$ cat config.mk
export PLATFORM = asap7
export DESIGN_NAME = mem_datos_param
export DESIGN_NICKNAME = d
export VERILOG_FILES = /design/src/rtl/mem_datos_param.sv
export SDC_FILE = /design/constraint.sdc
export NUM_CORES = 1
export LEC_CHECK = 0
export ABC_CLOCK_PERIOD_IN_PS = 730
export BUFFER_PORTS_ARGS = -buffer_cell BUFx4_ASAP7_75t_R
export CORE_AREA = 2 2 41.3 41.5
export CORNER = WC
export CTS_CLUSTER_SIZE = 40
export DETAILED_ROUTE_END_ITERATION = 12
export DIE_AREA = 0 0 43.3 43.5
export PLACE_DENSITY = 0.41
export SLEW_MARGIN = 30
export SYNTH_ARGS = -nofsm -noshare
export SYNTH_HDL_FRONTEND = slang
export SYNTH_SLANG_ARGS = --single-unit
$ cat constraint.sdc
# times in ps, capacitances in fF
create_clock -name clk -period 730 [get_ports clk]
set_input_delay 36.5 -clock clk [delete_from_list [all_inputs] [get_ports clk]]
set_output_delay 36.5 -clock clk [all_outputs]
set_load 2 [all_outputs]
$ cat src/rtl/mem_datos_param.sv
// mem_datos_param: parametrised, byte-writable data memory for the processor datapath.
//
// A DEPTH-word array mapped at BASE_ADDR. It is accessed through active-low request
// strobes with WAIT_STATES programmable wait cycles. Each access completes with a
// one-cycle acknowledge, and an error flag marks out-of-range or misaligned addresses.
//
// Ports
//   clk           clock, all state changes on the rising edge
//   rst           synchronous active-high reset
//   Mem_rd        read request strobe, active-low (wins over Mem_wr)
//   Mem_wr        write request strobe, active-low
//   Dir_Mem       byte address
//   Dato_Mem_in   write data
//   Byte_en       write lane enables, lane i = bits [8i+7:8i]
//   Dato_Mem_out  read data, held until the next read completes
//   Mem_busy      high while a request waits (WAIT state)
//   Mem_ack       one-cycle completion pulse
//   Mem_err       qualified by Mem_ack: the access was out of range or misaligned
//
// Configuration macro: MEM_DATOS_INIT_EN
//   defined   : the array is built from reset flops; rst loads word0..2 with fixed
//               values and clears every other word.
//   undefined : rst leaves the array untouched, so the array can map to RAM.

module mem_datos_param #(
  parameter int unsigned             DATA_W       = 32,
  parameter int unsigned             ADDR_W       = 32,
  parameter int unsigned             DEPTH        = 16,
  parameter logic [ADDR_W-1:0]       BASE_ADDR    = 32'h10000000,
  parameter int unsigned             WAIT_STATES  = 1,
  parameter logic [DATA_W-1:0]       DEFAULT_DATA = 32'h0000000F
) (
  input  logic                  clk,
  input  logic                  rst,
  input  logic                  Mem_rd,
  input  logic                  Mem_wr,
  input  logic [ADDR_W-1:0]     Dir_Mem,
  input  logic [DATA_W-1:0]     Dato_Mem_in,
  input  logic [DATA_W/8-1:0]   Byte_en,
  output logic [DATA_W-1:0]     Dato_Mem_out,
  output logic                  Mem_busy,
  output logic                  Mem_ack,
  output logic                  Mem_err
);

  localparam int unsigned NumBytes = DATA_W / 8;
  localparam int unsigned IdxW     = (DEPTH > 1) ? $clog2(DEPTH) : 1;

  typedef enum logic [1:0] {
    StIdle,
    StWait,
    StDone
  } state_e;

  state_e                state_q, state_d;
  logic [3:0]            cnt_q, cnt_d;
  logic [ADDR_W-1:0]     addr_q;
  logic [DATA_W-1:0]     wdata_q;
  logic [NumBytes-1:0]   be_q;
  logic                  op_rd_q;
  logic                  err_q, err_d;
  logic [DATA_W-1:0]     dout_q, dout_d;
  logic                  accept;

  logic [DATA_W-1:0]     mem_q [DEPTH];

  // Address decode on the latched request address.
  logic [ADDR_W-1:0]     offset;
  logic                  in_lo, in_hi, aligned, addr_ok;
  logic [IdxW-1:0]       idx;
  logic                  access;
  logic                  mem_we;
  logic [DATA_W-1:0]     rdata;

  always_comb begin
    offset  = addr_q - BASE_ADDR;
    // An address below the base wraps the subtraction, so it is rejected explicitly.
    in_lo   = (addr_q >= BASE_ADDR);
    in_hi   = ((offset >> 2) < ADDR_W'(DEPTH));
    aligned = (addr_q[1:0] == 2'b00);
    addr_ok = in_lo & in_hi & aligned;
    idx     = offset[IdxW+1:2];
  end

  assign rdata  = mem_q[idx];
  assign access = (state_q == StWait) && (cnt_q == 4'd0);
  // rst has priority, so an access that coincides with reset never commits.
  assign mem_we = access & ~op_rd_q & addr_ok & ~rst;

  // Next-state and datapath updates.
  always_comb begin
    state_d = state_q;
    cnt_d   = cnt_q;
    err_d   = err_q;
    dout_d  = dout_q;
    accept  = 1'b0;

    unique case (state_q)
      StIdle: begin
        err_d = 1'b0;
        if (!Mem_rd || !Mem_wr) begin
          accept  = 1'b1;
          cnt_d   = 4'(WAIT_STATES);
          state_d = StWait;
        end
      end
      StWait: begin
        if (cnt_q != 4'd0) begin
          cnt_d = cnt_q - 4'd1;
        end else begin
          state_d = StDone;
          err_d   = ~addr_ok;
          if (op_rd_q) begin
            dout_d = addr_ok ? rdata : DEFAULT_DATA;
          end
        end
      end
      StDone: begin
        state_d = StIdle;
      end
      default: begin
        state_d = StIdle;
      end
    endcase
  end

  always_ff @(posedge clk) begin
    if (rst) begin
      state_q <= StIdle;
      cnt_q   <= 4'd0;
      err_q   <= 1'b0;
      dout_q  <= '0;
    end else begin
      state_q <= state_d;
      cnt_q   <= cnt_d;
      err_q   <= err_d;
      dout_q  <= dout_d;
    end
  end

  // Request capture; the strobes are only looked at in IDLE.
  always_ff @(posedge clk) begin
    if (rst) begin
      addr_q  <= '0;
      wdata_q <= '0;
      be_q    <= '0;
      op_rd_q <= 1'b0;
    end else if (accept) begin
      addr_q  <= Dir_Mem;
      wdata_q <= Dato_Mem_in;
      be_q    <= Byte_en;
      op_rd_q <= ~Mem_rd;
    end
  end

`ifdef MEM_DATOS_INIT_EN
  always_ff @(posedge clk) begin
    if (rst) begin
      for (int unsigned w = 0; w < DEPTH; w++) begin
        mem_q[w] <= '0;
      end
      mem_q[0] <= DATA_W'(32'h0000000A);
      mem_q[1] <= DATA_W'(32'h0BE12120);
      mem_q[2] <= DATA_W'(32'h00000001);
    end else if (mem_we) begin
      for (int unsigned i = 0; i < NumBytes; i++) begin
        if (be_q[i]) begin
          mem_q[idx][8*i +: 8] <= wdata_q[8*i +: 8];
        end
      end
    end
  end
`else
  // No reset on the array so it can map to block or distributed RAM.
  always_ff @(posedge clk) begin
    if (mem_we) begin
      for (int unsigned i = 0; i < NumBytes; i++) begin
        if (be_q[i]) begin
          mem_q[idx][8*i +: 8] <= wdata_q[8*i +: 8];
        end
      end
    end
  end
`endif

  assign Dato_Mem_out = dout_q;
  assign Mem_busy     = (state_q == StWait);
  assign Mem_ack      = (state_q == StDone);
  assign Mem_err      = (state_q == StDone) & err_q;

endmodule

### After elaboration in Yosys (flattened, before gate mapping)

Memories as Yosys holds them, arrays and structs flattened.
Cells that the tools add are included.

| word-level totals | value |
|---|---|
| register bits after elaboration | 108 |
| memory bits (writable) | 512 |
| memories kept | 1 |
| logic and storage cells | 65 |
| output and inout bits | 35 |

| cells by class | value |
|---|---|
| add/subtract/negate cells | 2 |
| magnitude comparators | 2 |
| eq/ne operators | 5 |
| reductions and logical operators | 13 |
| mux-type cells | 23 |
| bitwise logic cells | 11 |

Memories:

| memory | words | width | read ports | clocked after memory_dff | write ports | RTL line | text |
|---|---|---|---|---|---|---|---|
| mem_q | 16 | 32 | 1 | 0 | 1 | 65 | `logic [DATA_W-1:0] mem_q [DEPTH];` |

Operators with widths:

| kind | number |
|---|---|
| $ge A32 B29 Y1 const B | 1 |
| $mux W32 | 1 |
| $sub A32 B29 Y32 const B | 1 |
| $lt A30 B5 Y1 const B | 1 |
| $mux W1 | 15 |
| $mux W4 | 2 |
| $pmux W4 S2 | 1 |
| $and A1 B1 Y1 | 6 |
| $reduce_and A3 Y1 | 2 |
| $not A1 Y1 | 5 |
| $logic_not A2 Y1 | 2 |
| $logic_not A4 Y1 | 1 |
| $mux W2 | 2 |
| $ne A2 B2 Y1 const B | 2 |
| $pmux W2 S2 | 1 |
| $reduce_and A2 Y1 | 2 |
| $reduce_bool A4 Y1 | 1 |
| $sub A4 B1 Y4 const B | 1 |
| $eq A2 B1 Y1 const B | 1 |
| $eq A2 B2 Y1 const B | 1 |
| $logic_not A1 Y1 | 2 |
| $ne A2 B1 Y1 const B | 1 |
| $pmux W1 S2 | 1 |
| $reduce_bool A2 Y1 | 1 |
| 2 further kinds | 2 |

### Longest topological paths before layout

Gate-level depths: netlist of the first run.

| depth | value |
|---|---|
| depth after elaboration | 8 |
| mapped depth | 9 |
| gate-level depth less buffers | 5 |

### Least setup slack after synthesis of the first run

No wires, ideal clock.

| timing path | value |
|---|---|
| kind | register to register |
| start point | register cnt_q[0] |
| end point | memory mem_q[10][0] |
| clock period less this slack | 465.2 ps |
| cell stages (with the launch flop) | 8 |
| slack | 264.8 ps |
| data required time | 700.1 ps |
| library setup time | 29.9 ps |
| arrival time | 435.3 ps |
| cells stage by stage | DFFHQNx1 > AND4x1 > AND4x1 > BUFx6f > AND5x2 > BUFx6f > NAND2x1 > AOI21x1 |

| between the ends | value |
|---|---|
| longest elaborated chain between the ends | 7 |

RTL lines:

| what | RTL line | text |
|---|---|---|
| from (decl) | 56 | `logic [3:0] cnt_q, cnt_d;` |
| from (signal assigned) | 135 | `cnt_q <= cnt_d;` |
| $logic_not A4 Y1 | 86 | `assign access = (state_q == StWait) && (cnt_q == 4'd0);` |
| $logic_and A1 B1 Y1 | 86 |  |
| $and A1 B1 Y1 (3 in a row) | 88 | `assign mem_we = access & ~op_rd_q & addr_ok & ~rst;` |
| $mux W1 | 176 | `if (mem_we) begin` |
| $mux W1 (implied by the code) | 179 | `mem_q[idx][8*i +: 8] <= wdata_q[8*i +: 8];` |
| to (decl) | 65 |  |

No other way between the ends.

### Worst setup path in the final report of the first run

| timing path | value |
|---|---|
| start point | register cnt_q[0] |
| end point | memory mem_q[8][10] |

The elaborated chain is that of the path after synthesis.

==> results of run 1 <==
-- sequential cells by signal, summed over array words and instances, names as in the netlist --
signal / cells
Dato_Mem_out: 32
addr_q: 32
be_q: 4
cnt_q: 4
err_q: 1
mem_q: 512
op_rd_q: 1
state_q: 2
wdata_q: 32
-- power by group through the flow --
stage | combinational (mW) | clock [mW] | sequential (mW)
6_report | 0.283 | 0.652 | 0.825
5_1_grt | 0.299 | 0.689 | 0.826
4_1_cts | 0.281 | 0.664 | 0.826
3_5_place_dp | 0.260 | 0 | 0.851
3_3_place_gp | 0.256 | 0 | 0.851
2_1_floorplan | 0.224 | 0 | 0.842
-- worst max-delay path by stage --
stage | from | endpoint | cells past startpoint
final | cnt_q[0]$_SDFFE_PP0P_ | mem_q[8][10]$_DFFE_PP_ | 7
after global routing | cnt_q[0]$_SDFFE_PP0P_ | mem_q[8][10]$_DFFE_PP_ | 7
after CTS | cnt_q[0]$_SDFFE_PP0P_ | mem_q[2][21]$_DFFE_PP_ | 7
after detailed placement | cnt_q[0]$_SDFFE_PP0P_ | mem_q[2][21]$_DFFE_PP_ | 7
after global placement | cnt_q[0]$_SDFFE_PP0P_ | mem_q[2][21]$_DFFE_PP_ | 7
after floorplan | cnt_q[0]$_SDFFE_PP0P_ | mem_q[10][0]$_DFFE_PP_ | 7
-- per-stage QoR --
step,worst slack [ps],utilization
after global routing,102,0.301
after global placement,148,0.278
after CTS,128,0.300
final,117,0.301
after detailed placement,141,0.279
after floorplan,265,-
-- worst register-to-register path: stages, from the launching register on --
cell      delay [ps]
DFFHQNx1         106
AND4x1            73
AND4x1            79
AND5x2            88
BUFx6f            75
BUFx2            101
AND3x1            55
AOI21x1           16
-- cells in the mapped netlist, types with 3 or more instances --
cell type,n,area [sq um]
OA21x2,9,0.919
AO22x1,28,3.67
BUFx2,342,24.9
NOR2x1,8,0.700
BUFx12f,28,7.35
OA33x2,65,9.48
BUFx6f,5,0.729
AO21x1,3,0.262
NAND2x2,8,1.17
NAND2x1,379,33.2
OA211x2,325,37.9
AOI21x1,514,60.0
DFFHQNx1,620,181
INVx1,307,13.4
AND2x2,43,3.76
AND5x2,4,1.17
BUFx3,9,0.787
OR3x1,3,0.262
AND4x1,10,1.02
AND3x1,529,46.3
OR2x2,11,0.962
-- layout make-up --
type	instances	area [sq um]
Clock buffer	65	15.9
Clock inverter	8	0.802
Fill cell	6807	1070
Inverter	307	13.5
Multi-Input combinational cell	1943	201
Sequential cell	620	181
Tap cell	363	10.6
Timing Repair Buffer	437	39.4
-- cell families after synthesis --
| group | share of synthesized area |
|---|---|
| simple gates | 0.207 |
| flops | 0.421 |
| buf+inv | 0.110 |
| compound gates | 0.261 |
-- routing by layer --
metal	GRT usage	wire, microns
M7	0	0
M6	0	2
M5	0.0100	179
M4	0.0150	700
M3	0.147	5650
M2	0.167	4760
==> summary.md, run 1 <==
| Metric | Value |
|---|---|
| Final hold viol count | `0` |
| Ant diodes | `0` |
| GRT Residual Overflow | `0` |
| Die width | `43.3 microns` |
| Critical R2R Launch | `cnt_q[0]$_SDFFE_PP0P_` |
| Total chip power | `1.76 mW` |
| Critical Path RT | `854 ps` |
| Most common cell after layout, fill and taps aside | `DFFHQNx1` |
| Clk buf depth | `3` |
| Worst r2r dst | `mem_q[8][10]$_DFFE_PP_` |
| Die height | `43.5 microns` |
| Sink Count | `620` |
| Most common flop cell mapped by yosys | `DFFHQNx1` |
| P per Cell Area | `3810 mW/mm^2` |
| Die area | `0.00188 sq mm` |
| Worst Path Max Fanout | `54` |
| TNS Setup | `0 ps` |
| Sw Pwr | `465 uW` |
| Nets@finish | `3421` |
| FP Rows | `145` |
| Drt via density | `7.85` |
| Vias in the first global route | `26482` |
| Mean area per synthesized cell | `0.132 sq um` |
| Placed Cells | `3457` |
| Worst vdd ir | `1.30 mV` |
| Worst skew pair latency | `145 ps` |
| First-pass GRT wire length | `16500 microns` |
| Sequential fraction of the synthesis area | `0.421` |
| DR DRC count | `0` |
| Logic gate share of total power | `0.161` |
| Maxcap violations | `0` |
| TritonCTS clock tree | `done` |
| Crit path kind | `reg -> reg` |
| R2R depth | `7` |
| Gr usage total | `0.0702` |
| Hold Worst Slack | `12.4 ps` |
| Synth cell types | `24` |
| Async set or reset register ratio after synthesis | `0` |
| Setup crit end kind | `flop` |
| Hold_buf cts | `204` |
| Sequential power share | `0.469` |
| WP buf/inv | `2` |
| Net Sw Frac | `0.264` |
| Drt total wl | `11300 microns` |
| R2r setup slk | `117 ps` |
| P_int | `1.29 mW` |
| Starting DRT DRC Count | `650` |
| Max incr delay on CP | `106 ps` |
| Worst Tran Pin Value | `208 ps` |
| Clock share of power | `0.370` |
| Most Frequent Cell on Critical Path | `AND4x1` |
| Final Instance Area | `462 sq um` |
| Period minus WS final | `613 ps` |
| Layout area overhead | `7.69%` |
| Hold Crit Start | `rst` |
| Crit path DAT | `737 ps` |
| Postcts setup bufs | `0` |
| DR pass1 iterations | `4` |
| Layout cell share with drive strength beyond 1 | `0.291` |
| CP delay by family, top | `simple AND/OR/NAND/NOR gates` |
| Worst setup SP type | `flop` |
| Via count | `29391` |
| Register bit count reported by yosys | `620` |
| Run status | `completed` |
| Post-Syn Area | `429 sq um` |
| Critical-path cell list | `AND4x1 -> AND4x1 -> AND5x2 -> BUFx6f -> BUFx2 -> AND3x1 -> AOI21x1` |
| Slew margin rel. | `0.349` |
| Setup Viol. Count Final | `0` |
| Hold crit path type | `in -> reg` |
| Post-CTS sizing | `0` |
| H-tree depth | `2` |
| Pleak | `5740 nW` |
| Worst Hold End | `err_q$_SDFFE_PP0P_` |
| Avg WL per Cell | `3.02 microns` |
| Mapped Cells | `3254` |
| Pins over their slew limit | `0` |
| TritonCTS Buffers | `40` |
| Syn. warnings | `1` |
| RSZ-0062 raised after global routing | `no` |
| Core area | `0.00153 sq mm` |
| Initial core utilization | `0.280` |
| Reg clk slew, reported paths | `24 ps` |
| Fin cells | `3743` |
| Largest net degree at the start of global routing | `103` |
| Skew final | `15.4 ps` |
| Syn nets | `3326` |
| I/O pin cnt | `107` |
| Placer congestion estimate | `0.553` |
| Max Fclk | `1.63 GHz` |
| DP HPWL | `7520 microns` |
| Clock root cell | `BUFx8` |
| I/O Buffers | `106` |
| Antenna-violating nets left | `0` |
| DP Area | `428 sq um` |
| Period Utilization, post-route | `0.839` |
| Hold path depth | `5` |
| Critical Path Slowest Stage Cell | `DFFHQNx1` |
| Most frequent cells in the layout | `DFFHQNx1, AND3x1, AOI21x1` |
No activity file was read; power rests on OpenSTA's default activity.
==> run 2: changes to the inputs <==
- ABC_AREA: not set -> 1
- ABC_CLOCK_PERIOD_IN_PS: 730 -> 600
- CORE_AREA: 2 2 41.3 41.5 -> 2 2 47.6 47.8
- DIE_AREA: 0 0 43.3 43.5 -> 0 0 49.6 49.8
- clock period: 730 -> 600 ps (I/O delays scaled with it)
==> run 2 against run 1 <==
Net effect: synthesized area is 35% higher; highest routed layer is now M5; clock power is 58% higher; largest power group is now clock; fmax is 11% higher; worst setup slack worse by 69 ps.
==> summary.md, run 2 <==
| Metric | Value |
|---|---|
| Setup crit end kind | `flop` |
| H-tree depth | `2 (unchanged)` |
| Placer congestion estimate | `0.542 (-2.1%)` |
| GRT Residual Overflow | `0 (unchanged)` |
| Mean area per synthesized cell | `0.145 sq um (+10%)` |
| Maxcap violations | `0 (unchanged)` |
| Hold Crit Start | `rst` |
| Most flop-heavy register | `mem_q` |
| Clk buf depth | `3 (unchanged)` |
| Crit path DAT | `646 ps (-91 ps)` |
| Max Fclk | `1.81 GHz (+11%)` |
| Sequential fraction of the synthesis area | `0.313 (-0.108)` |
| Avg WL per Cell | `3.40 microns (+13%)` |
| Pins over their slew limit | `0 (unchanged)` |
| CP startpoint | `addr_q[1]$_SDFFE_PP0P_` |
| Die width | `49.6 microns (+15%)` |
| I/O pin cnt | `107 (unchanged)` |
| Layout area overhead | `3.87%` |
| Setup Viol. Count Final | `0 (unchanged)` |
| Layout cell share with drive strength beyond 1 | `0.298 (+0.00773)` |
| Drt via density | `7.59 (-3.3%)` |
| Synth top cells by count | `DFFHQNx1, INVx1, OAI21x1` |
| DR DRC count | `0 (unchanged)` |
| Worst Hold End | `cnt_q[0]$_SDFFE_PP0P_` |
| Worst r2r dst | `mem_q[14][21]$_DFFE_PP_` |
| Reg clk slew, reported paths | `21 ps (-3 ps)` |
| Critical R2R Launch | `addr_q[1]$_SDFFE_PP0P_` |
| Critical Path Slowest Stage Cell | `DFFHQNx1` |
| Synth cell types | `32 (+33%)` |
| Hold path depth | `5 (unchanged)` |
| Via count | `34603 (+18%)` |
| Max reg flops | `512 (unchanged)` |
| Skew final | `12.9 ps (-2.53 ps)` |
| Ant diodes | `0 (unchanged)` |
| RSZ-0062 raised after global routing | `no` |
| FP Rows | `169 (+17%)` |
| Most frequent cells in the layout | `DFFHQNx1, INVx1, OAI21x1` |
| Period minus WS final | `552 ps (-60.6 ps)` |
| Worst Tran Pin Value | `217 ps (+8.32 ps)` |
| Syn nets | `4044 (+22%)` |
| Gr usage total | `0.0738 (+0.00359)` |
| Period Utilization, post-route | `0.920 (+0.0809)` |
| Largest net degree at the start of global routing | `59 (-43%)` |
| P per Cell Area | `4040 mW/mm^2 (+6.1%)` |
| WP buf/inv | `3 (+1)` |
| Area contributors post-synth | `DFFHQNx1, NAND3x1, NAND2x2` |
| Crit path kind | `reg -> reg` |
| Worst Path Max Fanout | `17 (-69%)` |
| Run status | `completed` |
| Syn. warnings | `1 (unchanged)` |
| R2R depth | `11 (+4)` |
| Core area | `0.00208 sq mm (+35%)` |
| Drt total wl | `15500 microns (+37%)` |
| Max incr delay on CP | `96 ps (-10 ps)` |
| Slew margin rel. | `0.323 (-0.0260)` |
| First-pass GRT wire length | `21700 microns (+32%)` |
| TritonCTS Buffers | `42 (+5.0%)` |
| Vias in the first global route | `30701 (+16%)` |
| Critical-path cell list | `NAND2x1 -> NOR2x1 -> NAND2x1 -> NOR2x1 -> INVx1 -> NOR2x2 -> NAND3x2 -> BUFx6f -> BUFx3 -> OAI21x1 -> NAND2x2` |
| Most common cell after layout, fill and taps aside | `DFFHQNx1` |
| Postcts setup bufs | `0 (unchanged)` |
| Clock root cell | `BUFx16f` |
| Most common flop cell mapped by yosys | `DFFHQNx1` |
| Die height | `49.8 microns (+14%)` |
| Async set or reset register ratio after synthesis | `0 (unchanged)` |
| Worst skew pair latency | `124 ps (-21 ps)` |
| Sink Count | `620 (unchanged)` |
| Nets@finish | `4177 (+22%)` |
| Final hold viol count | `0 (unchanged)` |
| Most common cell in the netlist | `DFFHQNx1` |
| CP delay by family, top | `simple AND/OR/NAND/NOR gates` |
| Hold crit path type | `in -> reg` |
| Final Core Density | `0.289 (-0.0122)` |
| I/O Buffers | `106 (unchanged)` |
| Worst setup SP type | `flop` |
| Post-Syn Area | `578 sq um (+35%)` |
| Initial core utilization | `0.278 (-0.00145)` |
| DP HPWL | `9740 microns (+29%)` |
| TritonCTS clock tree | `done` |
| Worst vdd ir | `2.14 mV (+64%)` |
| Pleak | `7460 nW (+30%)` |
| Register bit count reported by yosys | `620 (unchanged)` |
| R2r setup slk | `48 ps (-69 ps)` |
| Die area | `0.00247 sq mm (+31%)` |
| Synth area leader | `DFFHQNx1` |
| Antenna-violating nets left | `0 (unchanged)` |
| TNS Setup | `0 ps (unchanged)` |
| Mapped Cells | `3972 (+22%)` |
| Post-synth top area share | `0.313 (-0.108)` |
| Starting DRT DRC Count | `429 (-34%)` |
| DR pass1 iterations | `6 (+2)` |
| Critical Path RT | `694 ps (-160 ps)` |
## run 2: changes by cell type in the layout (fill, tap and decap cells not counted), moves of 71 or more
cell | previous run | this run
AND3x1 | 529 | 3
AOI21x1 | 514 | 147
AOI22x1 | 0 | 224
INVx1 | 305 | 565
NAND2x1 | 379 | 173
NAND2x2 | 8 | 481
NAND3x1 | 1 | 515
NOR2x1 | 8 | 79
OA211x2 | 325 | 29
OA21x2 | 9 | 85
OAI21x1 | 0 | 528
## run 2: worst max-delay path by stage
stage / endpoint / depth (start not counted)
floorplan: mem_q[0][10]$_DFFE_PP_ / 11
global placement: mem_q[13][20]$_DFFE_PP_ / 11
detailed placement: mem_q[13][21]$_DFFE_PP_ / 11
CTS: mem_q[13][21]$_DFFE_PP_ / 11
global route: mem_q[7][27]$_DFFE_PP_ / 9
finish: mem_q[14][21]$_DFFE_PP_ / 11
## run 2: logic make-up after synthesis
logic type,count (synthesis),share of synthesized area
AOI/OAI and AO/OA,1053,0.222
buffers and inverters,1002,0.151
DFF,620,0.313
and+or+nand+nor,1297,0.314
## run 2: worst min-delay path, delay by kind of cell
| family | cells | cell delay, ps |
|---|---|---|
| AO/OA/AOI/OAI | 1 | 16 |
| buffers and inverters | 4 | 107 |
## run 2: area by class of cell
type	count	area [sq um]
well taps	423	12.3
fillers	9133	1480
clock buffers	67	22.1
inverters	622	28.5
clock inverters	6	0.816
flip-flops and latches	620	181
multi-input cells	2350	310
repair buffers	469	46.0
## run 2: metal layers
| layer | GRT usage | vias to the layer above | wire length [microns] |
|---|---|---|---|
| M4 | 0.0114 | 149 | 654 |
| M6 | 0 | 0 | 0 |
| M5 | 0.00891 | 0 | 227 |
| M1 | - | 13079 | - |
| M3 | 0.154 | 951 | 7720 |
| M2 | 0.181 | 20424 | 6910 |
| M7 | 0 | - | 0 |
## run 2: repair_timing
| action | 4_1_cts | 5_1_grt |
|---|---|---|
| endpoints found under the hold margin | 73 | 5 |
| hold buffers | 158 | 1 |
| gates resized for setup | 0 | 0 |
## run 2: per-stage QoR
step                area [sq um]  setup slack [ps]  power [mW]  hold slack [ps]  instances
floorplan                    578               159        1.34             24.1       3972
global placement             562              55.6        1.41             60.9       4309
detailed placement           563              53.1        1.41             61.0       4315
CTS                          597              43.3        2.44            0.412       4546
global route                 600              22.2        2.49             3.06       4557
finish                       600              47.8        2.42             12.0       4557
## run 2: power by group
part	switching, mW	internal, mW	leakage [nW]
logic	0.289	0.0926	5390
clock network	0.385	0.646	497
registers	0.0132	0.991	1580
==> run 3: changes to the inputs <==
- ABC_AREA: 1 -> not set
- CORE_AREA: 2 2 47.6 47.8 -> 2 2 41.3 41.5
- DIE_AREA: 0 0 49.6 49.8 -> 0 0 43.3 43.5
==> run 3 against run 2 <==
Net effect: total power down 13%; sequential power about the same; critical path depth down 4; count of clock-buffer cells in the layout unchanged; worst setup slack worse by 5.8 ps; utilization up 1.2 points; die area down 24%; final area down 23%; register-to-register slack worse by 6 ps; clock power down 24%; critical endpoint is now mem_q[15][22]$_DFFE_PP_; largest cell class unchanged.
==> summary.md, run 3 (synthesis gave the netlist of run 1 again) <==
| Metric | Value |
|---|---|
| Placer congestion estimate | `0.548 (+1.1%)` |
| DR pass1 iterations | `4 (-2)` |
| Postcts setup bufs | `0 (unchanged)` |
| Reg clk slew, reported paths | `22 ps (about the same)` |
| First-pass GRT wire length | `16100 microns (-26%)` |
| Max reg flops | `512 (unchanged)` |
| Initial core utilization | `0.280 (+0.00145)` |
| Nets@finish | `3431 (-18%)` |
| DP HPWL | `7450 microns (-24%)` |
| Via count | `29240 (-15%)` |
| FP Rows | `145 (-14%)` |
| Die width | `43.3 microns (-13%)` |
| Run status | `completed` |
| Placed Cells | `3460 (-20%)` |
| Setup Viol. Count Final | `0 (unchanged)` |
| Worst skew pair latency | `145 ps (+21 ps)` |
| Vias in the first global route | `26330 (-14%)` |
| Core area | `0.00153 sq mm (-26%)` |
| Layout area overhead | `7.78%` |
| Hold crit path type | `in -> reg` |
| Fin cells | `3753 (-18%)` |
| Sink Count | `620 (unchanged)` |
| DR DRC count | `0 (unchanged)` |
| Slew margin rel. | `0.287 (-0.0356)` |
| I/O Buffers | `106 (unchanged)` |
| Layout cell share with drive strength beyond 1 | `0.298 (about the same)` |
| TritonCTS Buffers | `40 (-4.8%)` |
| Starting DRT DRC Count | `720 (+68%)` |
| Max Fclk | `1.79 GHz (-1.0%)` |
| Die height | `43.5 microns (-13%)` |
| Global routing's busiest layer | `M2` |
| Critical Path RT | `722 ps (+29 ps)` |
| Pins over their slew limit | `0 (unchanged)` |
| Drt via density | `7.79 (+2.6%)` |
| Gr usage total | `0.0676 (-0.00613)` |
| TritonCTS clock tree | `done` |
| Final hold viol count | `0 (unchanged)` |
| Largest net degree at the start of global routing | `81 (+37%)` |
| RSZ-0062 raised after global routing | `no` |
| Maxcap violations | `0 (unchanged)` |
| H-tree depth | `2 (unchanged)` |
| Period Utilization, post-route | `0.930 (+0.00966)` |
| Pleak | `5790 nW (-22%)` |
| Die area | `0.00188 sq mm (-24%)` |
| M3 Track Usage GR | `0.142 (-0.0124)` |
| I/O pin cnt | `107 (unchanged)` |
| Crit path kind | `reg -> reg` |
| P per Cell Area | `4570 mW/mm^2 (+13%)` |
| Ant diodes | `0 (unchanged)` |
| GRT Residual Overflow | `0 (unchanged)` |
| Crit path DAT | `680 ps (+34 ps)` |
| Antenna-violating nets left | `0 (unchanged)` |
| Skew final | `15.3 ps (+2.40 ps)` |
| Most frequent cells in the layout | `DFFHQNx1, AND3x1, AOI21x1` |
| R2R depth | `7 (-4)` |
| M2 usage | `0.162 (-0.0187)` |
| Setup crit end kind | `flop` |
| Total chip power | `2.11 mW (-13%)` |
| Hold path depth | `6 (+1)` |
| Post-CTS sizing | `0 (unchanged)` |
| Final Core Density | `0.301 (+0.0124)` |
| Avg WL per Cell | `2.91 microns (-15%)` |
| Drt total wl | `10900 microns (-30%)` |
| Clock root cell | `BUFx8` |
| Most common cell after layout, fill and taps aside | `DFFHQNx1` |
| TNS Setup | `0 ps (unchanged)` |
| Worst Tran Pin Value | `228 ps (+11.4 ps)` |
| GR Util M4 | `0.0127 (+0.00130)` |
| Most flop-heavy register | `mem_q` |
| Worst Path Max Fanout | `33 (+16)` |
| Hold Worst Slack | `18.2 ps (+6.14 ps)` |
| Worst vdd ir | `1.62 mV (-24%)` |
| Worst setup SP type | `flop` |
| Clk buf depth | `3 (unchanged)` |
| Period minus WS final | `558 ps (+5.79 ps)` |
[run 3: cell types whose count changed in the layout (fill, tap and decap cells not counted), moves of 65 or more]
| cell | previous run | this run |
|---|---|---|
| OA21x2 | 85 | 9 |
| NOR2x1 | 79 | 8 |
| NAND2x1 | 173 | 379 |
| AOI21x1 | 147 | 514 |
| NAND3x1 | 515 | 1 |
| OA33x2 | 0 | 65 |
| AND3x1 | 3 | 529 |
| NAND2x2 | 481 | 8 |
| OA211x2 | 29 | 325 |
| OAI21x1 | 528 | 0 |
| AOI22x1 | 224 | 0 |
| INVx1 | 565 | 305 |
[run 3: repair_timing]
item | 4_1_cts | 5_1_grt
hold buffers | 208 | 0
endpoints found under the hold margin | 75 | 0
setup endpoints to repair | 0 | 0
[run 3: final cells by class]
type,instances,area (sq um)
fillers,6743,1070
flip-flops and latches,620,181
well taps,363,10.6
multi-input cells,1943,201
clock buffers,67,15.6
repair buffers,447,39.9
inverters,307,13.5
clock inverters,6,0.583
[run 3: critical path, stage by stage (launching register included)]
cell      delay [ps]
DFFHQNx1          97
AND4x1            70
AND4x1            80
AND5x2            91
BUFx6f            58
BUFx6f            55
AND3x1            52
AOI21x1           16
[run 3: final timing paths]
| check | start | to | slack, ps |
|---|---|---|---|
| max | cnt_q[1]$_SDFFE_PP0P_ | mem_q[15][22]$_DFFE_PP_ | 42 |
| min | Mem_rd | op_rd_q$_SDFFE_PP0P_ | 18 |
| max reg2reg | cnt_q[1]$_SDFFE_PP0P_ | mem_q[15][22]$_DFFE_PP_ | 42 |
| min reg2reg | mem_q[6][30]$_DFFE_PP_ | mem_q[6][30]$_DFFE_PP_ | 77 |
[run 3: report_power, final]
part | total [mW] | internal [mW] | switching [mW] | leakage [nW]
logic | 0.309 | 0.147 | 0.158 | 3430
registers | 1.03 | 0.987 | 0.0380 | 2020
clock network | 0.778 | 0.421 | 0.357 | 337
[run 3: layer usage]
layer / wire [microns] / share of wire / up-vias
M7: 0 / 0 / -
M6: 0 / 0 / 0
M5: 182 / 0.017 / 0
M4: 585 / 0.054 / 126
M3: 5470 / 0.50 / 1076
M2: 4680 / 0.43 / 16663
M1: - / - / 11375
[run 3: per-stage QoR]
stage,setup slack [ps],instance area (sq um)
after floorplan,135,429
after global placement,70.1,428
after CTS,46.8,461
final,42.0,463
after detailed placement,63.7,430
after global routing,15.9,463
